`config.mk`:
```
export PLATFORM = ihp-sg13g2
export DESIGN_NAME = hazard_forward_unit
export DESIGN_NICKNAME = d
export VERILOG_FILES = /design/src/rtl/hazard_forward_unit.sv
export SDC_FILE = /design/constraint.sdc
export NUM_CORES = 1
export LEC_CHECK = 0
export BUFFER_PORTS_ARGS = -buffer_cell sg13g2_buf_2
export CORE_MARGIN = 18
export CORE_UTILIZATION = 50
export CTS_CLUSTER_DIAMETER = 40
export DETAILED_ROUTE_END_ITERATION = 8
export PLACE_DENSITY = 0.79
export RECOVER_POWER = 25
export SLEW_MARGIN = 20
export SYNTH_ARGS = -nofsm -noshare
export SYNTH_HDL_FRONTEND = slang
export SYNTH_SLANG_ARGS = --single-unit
```
`constraint.sdc`:
```
create_clock -name clk -period 1.5 [get_ports clk]
set_input_delay 0.075 -clock clk [delete_from_list [all_inputs] [get_ports clk]]
set_output_delay 0.075 -clock clk [all_outputs]
set_load 0.01 [all_outputs]
```
`src/rtl/hazard_forward_unit.sv`:
```
`default_nettype none
// ============================================================================
// Module   : hazard_forward_unit
// Brief    : Operand-forwarding select and load-use stall generation for a
//            five-stage in-order pipeline. Tracks the EX, MEM and WB stages
//            internally and counts stall cycles with a saturating counter.
// Revision : 1.0 - initial release
// ============================================================================
module hazard_forward_unit #(
  parameter int REG_W    = 3,
  parameter int ZERO_REG = 1,
  parameter int CNT_W    = 16
) (
  input  logic             clk,
  input  logic             rst_n,
  input  logic             id_valid,
  input  logic [REG_W-1:0] id_rs1,
  input  logic [REG_W-1:0] id_rs2,
  input  logic [REG_W-1:0] id_rd,
  input  logic             id_we,
  input  logic             id_ld,
  input  logic             id_st,
  input  logic             flush,
  output logic [1:0]       fwd1,
  output logic [1:0]       fwd2,
  output logic             fwd3,
  output logic             stall,
  output logic [CNT_W-1:0] stall_cnt
);

  // Operand source encodings for fwd1/fwd2
  localparam logic [1:0] C_SEL_MEM = 2'd0;
  localparam logic [1:0] C_SEL_WB  = 2'd1;
  localparam logic [1:0] C_SEL_RF  = 2'd2;
  localparam logic [CNT_W-1:0] C_CNT_MAX = {CNT_W{1'b1}};

  // EX stage
  logic             r_ex_valid, r_ex_we, r_ex_ld, r_ex_st;
  logic [REG_W-1:0] r_ex_rs1, r_ex_rs2, r_ex_rd;
  // MEM stage (ld is carried for completeness of the stage record)
  logic             r_mem_valid, r_mem_we, r_mem_ld, r_mem_st;
  logic [REG_W-1:0] r_mem_rs2, r_mem_rd;
  // WB stage
  logic             r_wb_valid, r_wb_we;
  logic [REG_W-1:0] r_wb_rd;

  logic w_ex_live, w_mem_live, w_wb_live;
  logic w_load_use;

  // A producer only matters when it is a real, writing instruction; with
  // ZERO_REG set, writes to address 0 are discarded and so never forward.
  assign w_ex_live  = r_ex_valid  && r_ex_we  && ((ZERO_REG == 0) || (r_ex_rd  != '0));
  assign w_mem_live = r_mem_valid && r_mem_we && ((ZERO_REG == 0) || (r_mem_rd != '0));
  assign w_wb_live  = r_wb_valid  && r_wb_we  && ((ZERO_REG == 0) || (r_wb_rd  != '0));

  assign w_load_use = id_valid && w_ex_live && r_ex_ld &&
                      ((id_rs1 == r_ex_rd) || (id_rs2 == r_ex_rd));

  // Forwarding selects and stall; MEM is checked first so the youngest value wins
  always_comb begin
    fwd1  = C_SEL_RF;
    fwd2  = C_SEL_RF;
    fwd3  = 1'b1;
    stall = w_load_use && !flush;
    if (r_ex_valid) begin
      if (w_mem_live && (r_mem_rd == r_ex_rs1))     fwd1 = C_SEL_MEM;
      else if (w_wb_live && (r_wb_rd == r_ex_rs1))  fwd1 = C_SEL_WB;
      if (w_mem_live && (r_mem_rd == r_ex_rs2))     fwd2 = C_SEL_MEM;
      else if (w_wb_live && (r_wb_rd == r_ex_rs2))  fwd2 = C_SEL_WB;
    end
    if (r_mem_valid && r_mem_st && w_wb_live && (r_wb_rd == r_mem_rs2))
      fwd3 = 1'b0;
  end

  // Stage advance: stall or flush turns the incoming EX slot into a bubble
  always_ff @(posedge clk or negedge rst_n) begin
    if (!rst_n) begin
      r_ex_valid  <= 1'b0;
      r_ex_rs1    <= '0;
      r_ex_rs2    <= '0;
      r_ex_rd     <= '0;
      r_ex_we     <= 1'b0;
      r_ex_ld     <= 1'b0;
      r_ex_st     <= 1'b0;
      r_mem_valid <= 1'b0;
      r_mem_rs2   <= '0;
      r_mem_rd    <= '0;
      r_mem_we    <= 1'b0;
      r_mem_ld    <= 1'b0;
      r_mem_st    <= 1'b0;
      r_wb_valid  <= 1'b0;
      r_wb_rd     <= '0;
      r_wb_we     <= 1'b0;
    end else begin
      if (stall || flush) begin
        r_ex_valid <= 1'b0;
      end else begin
        r_ex_valid <= id_valid;
        r_ex_rs1   <= id_rs1;
        r_ex_rs2   <= id_rs2;
        r_ex_rd    <= id_rd;
        r_ex_we    <= id_we;
        r_ex_ld    <= id_ld;
        r_ex_st    <= id_st;
      end
      r_mem_valid <= r_ex_valid;
      r_mem_rs2   <= r_ex_rs2;
      r_mem_rd    <= r_ex_rd;
      r_mem_we    <= r_ex_we;
      r_mem_ld    <= r_ex_ld;
      r_mem_st    <= r_ex_st;
      r_wb_valid  <= r_mem_valid;
      r_wb_rd     <= r_mem_rd;
      r_wb_we     <= r_mem_we;
    end
  end

  // Saturating stall-cycle counter
  always_ff @(posedge clk or negedge rst_n) begin
    if (!rst_n) begin
      stall_cnt <= '0;
    end else if (stall && (stall_cnt != C_CNT_MAX)) begin
      stall_cnt <= stall_cnt + 1'b1;
    end
  end

endmodule
`default_nettype wire
```
==> results of run 1 <==
==> flip-flops by register name, summed over array words and instances, names as in the netlist, 3 cells and up <==
register,cells
r_mem_rs2,3
r_wb_rd,3
r_mem_rd,3
stall_cnt,16
r_ex_rd,3
r_ex_rs2,3
r_ex_rs1,3
==> metrics by stage <==
stage / setup slack, ns / power, mW / cell area, um^2
finish: 0.1380 / 2.292 / 3972
global route: 0.04196 / 2.372 / 3972
CTS: 0.05644 / 2.303 / 3957
detailed placement: 0.08151 / 1.826 / 3799
global placement: 0.1660 / 1.819 / 3799
floorplan: 0.2992 / 1.759 / 3393
==> where the power goes <==
part	total, mW	switching [mW]	internal, mW
Combinational	0.140	0.0599	0.0802
Clock	0.483	0.253	0.230
Sequential	1.67	0.0506	1.62
==> cell type report <==
type	count	area, um^2	share of cell area, %
inverter	1	5.443	0.1370
clock buffer	9	130.6	3.289
timing repair buffer	52	444.5	11.19
sequential	43	2107	53.04
multi-input combinational	101	1257	31.66
clock inverter	5	27.22	0.6852
==> logic make-up (layout without fill, tap and decap cells) <==
logic type | after synthesis | count (layout) | synth area share [%]
simple gates | 49 | 49 | 13.85
flops | 43 | 43 | 62.09
xor+xnor | 35 | 35 | 14.97
mux | 13 | 13 | 7.005
compound gates | 4 | 4 | 1.230
buf+inv | 3 | 67 | 0.8556
==> layout by cell type, fill, tap and decap left out <==
cell	Yosys	final
or3_1	2	2
nand4_1	6	6
xnor2_1	22	22
nor2_1	5	5
nor2b_1	3	3
mux2_1	12	12
a221oi_1	1	1
a21oi_1	3	3
inv_1	1	6
buf_1	0	15
xor2_1	13	13
nand3_1	12	12
nand2_1	7	7
mux2_2	1	1
nor4_1	4	4
dfrbpq_1	43	43
and4_1	1	1
buf_4	1	9
nor3_1	2	2
buf_2	1	37
nor4_2	1	1
nand2b_1	3	3
and3_1	1	1
and2_1	2	2
==> layer usage <==
metal / wire (um) / part of all wire, % / GRT usage [%] / up-vias
Metal1: - / - / - / 669
Metal4: 34 / 0.60 / 0 / 0
Metal5: 0 / 0 / 0 / -
Metal3: 2309 / 41 / 8.425 / 18
Metal2: 3294 / 58 / 16.42 / 539
==> worst min path at each step <==
stage                                 to  slack, ns
floorplan            r_ex_ld$_DFFE_PN0N_       0.17
global placement       r_wb_we$_DFF_PN0_       0.20
detailed placement    r_mem_st$_DFF_PN0_       0.20
CTS                 r_ex_valid$_DFF_PN0_       0.03
global route         r_ex_we$_DFFE_PN0N_       0.02
finish              r_ex_valid$_DFF_PN0_       0.04
==> timing repair <==
item                                   4_1_cts  5_1_grt
endpoints found under the hold margin        0        0
setup buffers                                0        2
setup endpoints to repair                    0        6
==> critical path: stages (launching register included) <==
cell and delay (ns):
dfrbpq_1 0.25, nand4_1 0.14, buf_2 0.12, nor4_2 0.21
a221oi_1 0.14, buf_1 0.17, nor2b_1 0.12, xnor2_1 0.10
==> impl_metrics.csv, run 1 <==
group,metric,value,unit
logic_synthesis,synth_cells,147,
clock_network,cts_tree,"built",
final_layout,antennaDiodeCount,0,
floorplan,core_area,6516,um^2
floorplan,io_pins,38,
logic_synthesis,synth_top_area_cell,"dfrbpq_1",
route,wl_per_cell,26.72,um
sta,timing_worst_slew_pin_value,0.2610,ns
run_status,status,"complete, no violations",
logic_synthesis,ys_types,23,
sta,drv_fanout,0,
floorplan,well_tap_count,0,
floorplan,fp.dieW,118.4,um
logic_synthesis,yosysSeqAreaShare,62.09,%
grt,grt_start_max_net_pins,9,
sta,fmax,0.7342,GHz
worst_setup_path,cp-end-kind,"flop",
flow_run,cap_viol_max_count,0,
route,dr.pass1.iters,4,
route,vias,1226,
sta,slew_headroom,89.59,%
final_layout,nets,224,
logic_synthesis,syn_avg_cell_area,23.08,um^2
place,hpwl,4380,um
sta,hold_viol_final,0,
power,max-vdd-ir-drop,4.904,mV
sta,whs,0.03874,ns
worst_setup_path,startpoint,"stall_cnt[0]$_DFFE_PN0P_",
clock_network,cts.path.max_buffers,2,
sta,finalClockSkew,0.005612,ns
logic_synthesis,yosysMostFrequentCell,"dfrbpq_1",
power,powerDensity,577.0,nW/um^2
worst_setup_path,crit_fanout,7,
route,wl,5638,um
sta,fin_crit,1.362,ns
place,gp_congestion,0.5203,
final_layout,area_growth,17.06,%
floorplan,dieArea,14010,um^2
hold_path,hold_class,"in2reg",
worst_setup_path,rrSetupSlack,0.14,ns
hold_path,hold_start,"id_valid",
clock_network,cts_made_buffers,9,
grt,antenna_found_initial,0,
worst_setup_path,r2r_end,"stall_cnt[4]$_DFFE_PN0P_",
final_layout,final_core_util,60.96,%
final_layout,fillCellCount,341,
grt,grt_pass1_vias,1326,
grt,grt_util_all_layers,5.956,%
clock_network,cts_num_sinks,43,
worst_setup_path,worstRegToRegCells,7,
route,vias_per_cell,5.810,
sta,grt_setup_unrepaired,"no",
clock_network,h-tree-depth,3,
sta,slew_violations,0,
route,drtIter0Drc,84,
logic_synthesis,ys_top_cells_by_area,"dfrbpq_1, xnor2_1, mux2_1",
sta,setup-violations-final,0,
route,ant_nets,0,
worst_setup_path,cp-start-kind,"flop",
logic_synthesis,ys.warnings.count,1,
clock_network,hold_buffers,0,
place,dp_cells,195,
logic_synthesis,syn_nets,163,
worst_setup_path,crit_required,1.60,ns
worst_setup_path,worstPathArrival,1.46,ns
sta,fin_crit_sh,90.80,%
worst_setup_path,regToRegStartpoint,"stall_cnt[0]$_DFFE_PN0P_",
logic_synthesis,ys_ff_latch,43,
route,drc_errors,0,
logic_synthesis,synth_top_area_share,62.09,%
worst_setup_path,critical_path.endpoint,"stall_cnt[4]$_DFFE_PN0P_",
sta,totalNegativeSetupSlack,0,ns
floorplan,start_util,52.07,%
clock_network,cts_resized,0,
floorplan,die_h,118.4,um
grt,gr-total-overflow,0,
logic_synthesis,ys_top_cells_by_count,"dfrbpq_1, xnor2_1, xor2_1",
clock_network,cts_root_buf,"buf_4",
worst_setup_path,crit_type,"reg2reg",
grt,grt_pass1_wl,9072,um
hold_path,min_path_cells,3,
final_layout,drive_gt1_share,22.75,%
power,leakage,178.4,nW
clock_network,clkTransAtPathRegs,0.04,ns
clock_network,clk_latency,0.23,ns
logic_synthesis,synthFlopType,"dfrbpq_1",
place,io_buffers,37,
floorplan,rows,21,
logic_synthesis,netlist_area,3393,um^2
final_layout,stdcell_count,211,
Note: power is estimated with default switching activity, not from simulation.
==> run 2, diff against run 1 <==
==> constraint.sdc (replaced) <==
create_clock -name clk -period 1.7 [get_ports clk]
set_input_delay 0.085 -clock clk [delete_from_list [all_inputs] [get_ports clk]]
set_output_delay 0.085 -clock clk [all_outputs]
set_load 0.01 [all_outputs]
==> impl_metrics.csv, run 2 (synthesis results as in run 1) <==
group,metric,value,unit
place,hpwl,4311,um
worst_setup_path,cp_num_buf_inv,1,
route,vias_per_cell,6.043,
final_layout,final_cell_mix,"dfrbpq_1, buf_2, xnor2_1",
place,dp_cells,192,
sta,whs,0.03519,ns
final_layout,largest_register,"stall_cnt",
worst_setup_path,cp-start-kind,"flop",
power,swShare,15.43,%
final_layout,multiInputGateArea,1257,um^2
clock_network,hold_buffers,0,
sta,totalNegativeSetupSlack,0,ns
route,wl_per_cell,26.35,um
final_layout,drive_gt1_share,23.08,%
grt,grt_pass1_wl,8690,um
floorplan,well_tap_count,0,
sta,drv_fanout,0,
floorplan,rows,21,
floorplan,io_pins,38,
final_layout,nets,221,
route,drt-metal2-wl,3001,um
final_layout,layout_commonest_cell,"dfrbpq_1",
sta,timing_worst_slew_pin_value,0.2490,ns
grt,gr-total-overflow,0,
sta,slew_violations,0,
worst_setup_path,cp-end-kind,"flop",
worst_setup_path,slowest_stage,"a221oi_1",
worst_setup_path,crit_type,"reg2reg",
clock_network,cts_tree,"built",
place,gp_congestion,0.5168,
worst_setup_path,critPathTopFamily,"simple AND/OR/NAND/NOR gates",
route,drtIter0Drc,92,
flow_run,cap_viol_max_count,0,
worst_setup_path,max_stage_delay,0.28,ns
final_layout,largest_reg_flops,16,
power,p_switching,0.3105,mW
hold_path,hold_class,"in2reg",
final_layout,antennaDiodeCount,0,
route,vias,1257,
clock_network,clkTransAtPathRegs,0.04,ns
place,dpl_worst_slack,0.05007,ns
floorplan,dieArea,14010,um^2
route,ant_nets,0,
power,power_frac_comb,6.1,%
place,io_buffers,37,
power,powerDensity,509.4,nW/um^2
sta,setup-violations-final,0,
power,pwr-share-seq,73.1,%
clock_network,clk_latency,0.23,ns
power,max-vdd-ir-drop,3.854,mV
run_status,status,"complete, no violations",
sta,hold_viol_final,0,
final_layout,stdcell_count,208,
sta,finalClockSkew,0.003599,ns
power,leakage,183.2,nW
floorplan,fp.dieW,118.4,um
power,p_clk_share,20.8,%
floorplan,die_h,118.4,um
grt,grt_start_max_net_pins,9,
worst_setup_path,cpMostUsedCell,"xnor2_1",
worst_setup_path,crit_fanout,7,
route,wl_metal3,2409,um
clock_network,cts.path.max_buffers,2,
sta,fin_crit,1.395,ns
floorplan,core_area,6516,um^2
grt,grt_util_all_layers,5.831,%
route,dr.pass1.iters,4,
clock_network,cts_num_sinks,43,
clock_network,cts_made_buffers,9,
sta,fin_crit_sh,82.07,%
worst_setup_path,crit_required,1.81,ns
sta,slew_headroom,90.07,%
sta,setup_ws,0.3049,ns
clock_network,h-tree-depth,3,
clock_network,cts_root_buf,"buf_4",
floorplan,start_util,52.07,%
final_layout,fillCellCount,326,
worst_setup_path,worstPathArrival,1.50,ns
final_layout,area_growth,16.42,%
route,routed-wl-metal4,69,um
final_layout,final-seq-area,2107,um^2
sta,grt_setup_unrepaired,"no",
route,drc_errors,0,
sta,fmax,0.7168,GHz
grt,grt_pass1_vias,1309,
worst_setup_path,crit_chain,"xnor2_1 -> nand3_1 -> a221oi_1 -> buf_1 -> nand4_1 -> xnor2_1",
power,cellInternalPower,1.701,mW
grt,antenna_found_initial,0,
route,wl,5480,um
run 2: cell types whose count changed in the layout (fill, tap and decap cells not counted):
cell / change
buf_1: -3
run 2: power by group through the flow:
stage	Combinational [mW]	Clock (mW)	Sequential [mW]
final	0.122	0.418	1.47
after global routing	0.135	0.471	1.48
after global placement	0.120	0	1.48
after detailed placement	0.123	0	1.49
after CTS	0.124	0.433	1.47
after floorplan	0.0744	0	1.48
run 2: area by class of cell:
cell class                 count  area share (%)
clock buffer                   9           3.307
sequential                    43           53.33
clock inverter                 5          0.6890
multi-input combinational    101           31.83
inverter                       1          0.1378
timing repair buffer          49           10.70
run 2: final timing paths:
check	startpoint	end	slack [ns]	depth (start not counted)
worst min-delay path	id_valid	r_ex_valid$_DFF_PN0_	0.04	3
max in group asynchronous	rst_n	r_wb_valid$_DFF_PN0_	0.97	4
worst max-delay path	r_ex_rd[2]$_DFFE_PN0N_	stall_cnt[10]$_DFFE_PN0P_	0.30	6
min in group asynchronous	rst_n	stall_cnt[14]$_DFFE_PN0P_	0.07	1
worst max register to register	r_ex_rd[2]$_DFFE_PN0N_	stall_cnt[10]$_DFFE_PN0P_	0.30	6
worst min register to register	r_mem_we$_DFF_PN0_	r_wb_we$_DFF_PN0_	0.21	0
run 2: what timing repair did:
item / CTS / global route
gates resized for setup: 0 / 0
setup buffers: 0 / 2
endpoints found under the setup margin: 0 / 7
run 2: worst register-to-register path: stages, from the launching register on:
cell and delay [ns]:
dfrbpq_1 0.24, xnor2_1 0.12, nand3_1 0.14, a221oi_1 0.28, buf_1 0.20, nand4_1 0.18, xnor2_1 0.12
run 2: per-layer routing:
layer / track usage [%] / vias up / part of all wire (%)
Metal1: - / 666 / -
Metal2: 15.40 / 577 / 55
Metal3: 8.681 / 14 / 44
Metal4: 0.1020 / 0 / 1.3
Metal5: 0 / - / 0
run 2: per-stage QoR:
step | util [%] | total power, mW | area, um^2
detailed placement | 58.03 | 1.611 | 3781
finish | 60.62 | 2.012 | 3950
global placement | 58.03 | 1.604 | 3781
CTS | 60.46 | 2.029 | 3939
global route | 60.62 | 2.084 | 3950
floorplan | - | 1.552 | 3393
==> run 3, diff against run 2 <==
==> constraint.sdc (replaced) <==
create_clock -name clk -period 1.3 [get_ports clk]
set_input_delay 0.065 -clock clk [delete_from_list [all_inputs] [get_ports clk]]
set_output_delay 0.065 -clock clk [all_outputs]
set_load 0.01 [all_outputs]
==> impl_metrics.csv, run 3 (synthesis results as in run 1) <==
group,metric,value,unit
run_status,status,"complete, no violations",
sta,hold_viol_final,0,
route,drc_errors,0,
floorplan,well_tap_count,0,
clock_network,cts_num_sinks,43,
final_layout,final_cell_mix,"buf_2, dfrbpq_1, xnor2_1",
clock_network,cts_made_buffers,9,
route,ant_nets,0,
power,p_clk_share,20.8,%
clock_network,h-tree-depth,3,
worst_setup_path,crit_chain,"nor3_1 -> nor2_1 -> nand2_2 -> nor4_2 -> nor2b_1 -> buf_2",
final_layout,antennaDiodeCount,0,
clock_network,clk_latency,0.23,ns
flow_run,cap_viol_max_count,0,
final_layout,fin_area,4064,um^2
grt,grt_util_all_layers,5.963,%
floorplan,core_area,6516,um^2
final_layout,fillCellCount,344,
hold_path,hold_class,"in2reg",
power,leakage,173.0,nW
final_layout,largest_reg_flops,16,
worst_setup_path,cp-end-kind,"primary output",
place,gp_congestion,0.5174,
grt,grt_pass1_vias,1364,
power,pwr-share-seq,72.3,%
power,max-vdd-ir-drop,6.341,mV
power,swShare,15.96,%
place,io_buffers,37,
power,cellInternalPower,2.234,mW
power,powerDensity,654.0,nW/um^2
worst_setup_path,cp_num_buf_inv,1,
sta,fin_crit,1.246,ns
route,vias_per_cell,6.028,
final_layout,stdcell_count,217,
worst_setup_path,crit_type,"reg2out",
route,drtIter0Drc,75,
power,p_switching,0.4242,mW
final_layout,drive_gt1_share,26.73,%
worst_setup_path,crit_fanout,4,
worst_setup_path,slowest_stage,"dfrbpq_1",
floorplan,start_util,52.07,%
route,vias,1308,
sta,slew_violations,0,
clock_network,cts_root_buf,"buf_4",
floorplan,die_h,118.4,um
clock_network,clkTransAtPathRegs,0.04,ns
sta,setup-violations-final,0,
floorplan,rows,21,
route,wl_per_cell,26.84,um
floorplan,dieArea,14010,um^2
final_layout,area_growth,19.79,%
place,place_area,3830,um^2
sta,slew_headroom,90.02,%
grt,gr-total-overflow,0,
final_layout,final_core_util,62.38,%
worst_setup_path,worstPathArrival,1.18,ns
clock_network,cts.path.max_buffers,2,
route,dr.pass1.iters,4,
grt,antenna_found_initial,0,
floorplan,fp.dieW,118.4,um
worst_setup_path,cp-start-kind,"flop",
final_layout,nets,230,
worst_setup_path,max_stage_delay,0.24,ns
power,power_frac_comb,6.9,%
sta,grt_setup_unrepaired,"yes",
sta,fin_crit_sh,95.87,%
sta,finalClockSkew,0.006747,ns
worst_setup_path,crit_required,1.24,ns
sta,drv_fanout,0,
floorplan,io_pins,38,
place,dp_cells,199,
worst_setup_path,rrSetupSlack,0.06,ns
sta,whs,0.02746,ns
power,total_power,2.658,mW
worst_setup_path,critPathTopFamily,"simple AND/OR/NAND/NOR gates",
sta,fmax,0.8024,GHz
route,wl,5824,um
grt,grt_pass1_wl,8913,um
final_layout,largest_register,"stall_cnt",
grt,grt_start_max_net_pins,9,
clock_network,cts_tree,"built",
place,hpwl,4536,um
sta,timing_worst_slew_pin_value,0.2503,ns
==> run 3: changes by cell type in the layout (fill, tap and decap cells not counted), sizes merged <==
cell	before	now
dlygate4sd3	0	1
buf	58	66
==> run 3: power by group through the flow <==
stage | logic, mW | registers (mW) | clock network (mW)
after floorplan | 0.0973 | 1.93 | 0
after global placement | 0.169 | 1.94 | 0
after detailed placement | 0.176 | 1.94 | 0
after CTS | 0.177 | 1.92 | 0.566
after global routing | 0.203 | 1.93 | 0.618
final | 0.184 | 1.92 | 0.553
==> run 3: final timing paths <==
check | endpoint | depth (start not counted) | start
worst max-delay path | fwd2[0] | 6 | r_wb_rd[0]$_DFF_PN0_
worst min-delay path | r_ex_st$_DFFE_PN0N_ | 2 | id_st
worst max register to register | stall_cnt[3]$_DFFE_PN0P_ | 6 | r_ex_rd[2]$_DFFE_PN0N_
worst min register to register | r_wb_we$_DFF_PN0_ | 0 | r_mem_we$_DFF_PN0_
max in group asynchronous | r_ex_rs1[1]$_DFFE_PN0N_ | 3 | rst_n
min in group asynchronous | stall_cnt[14]$_DFFE_PN0P_ | 1 | rst_n
==> run 3: final cells by class <==
class                      count  area, um^2  share of cell area (%)
timing repair buffer          58       500.8                   12.32
clock inverter                 5       27.22                  0.6696
inverter                       1       5.443                  0.1339
clock buffer                   9       130.6                   3.214
multi-input combinational    101        1286                   31.65
sequential                    43        2114                   52.01
==> run 3: stage by stage <==
stage	worst slack [ns]	TNS (ns)
floorplan	0.09923	0
global placement	0.05509	0
detailed placement	0.006440	0
CTS	0.01398	0
global route	-0.07847	-0.1987
finish	0.05370	0
==> run 3: repair_timing <==
action	in CTS	in global routing
cloned	0	0
pin swaps	0	8
endpoints found under the hold margin	0	1
gates resized for setup	1	10
hold buffers	0	1
setup endpoints to repair	1	17
setup buffers	0	3
==> run 3: metal layers <==
metal / vias up / track usage (%) / wire length [um]
Metal5: - / 0 / 0
Metal4: 0 / 0 / 83
Metal3: 14 / 8.528 / 2365
Metal2: 607 / 16.32 / 3376
Metal1: 687 / - / -
==> run 3: worst register-to-register path: stages, from the launching register on <==
cell      delay [ns]
dfrbpq_2        0.22
xnor2_1         0.11
nand3_1         0.13
a221oi_1        0.22
buf_2           0.16
nand4_1         0.16
xnor2_1         0.12
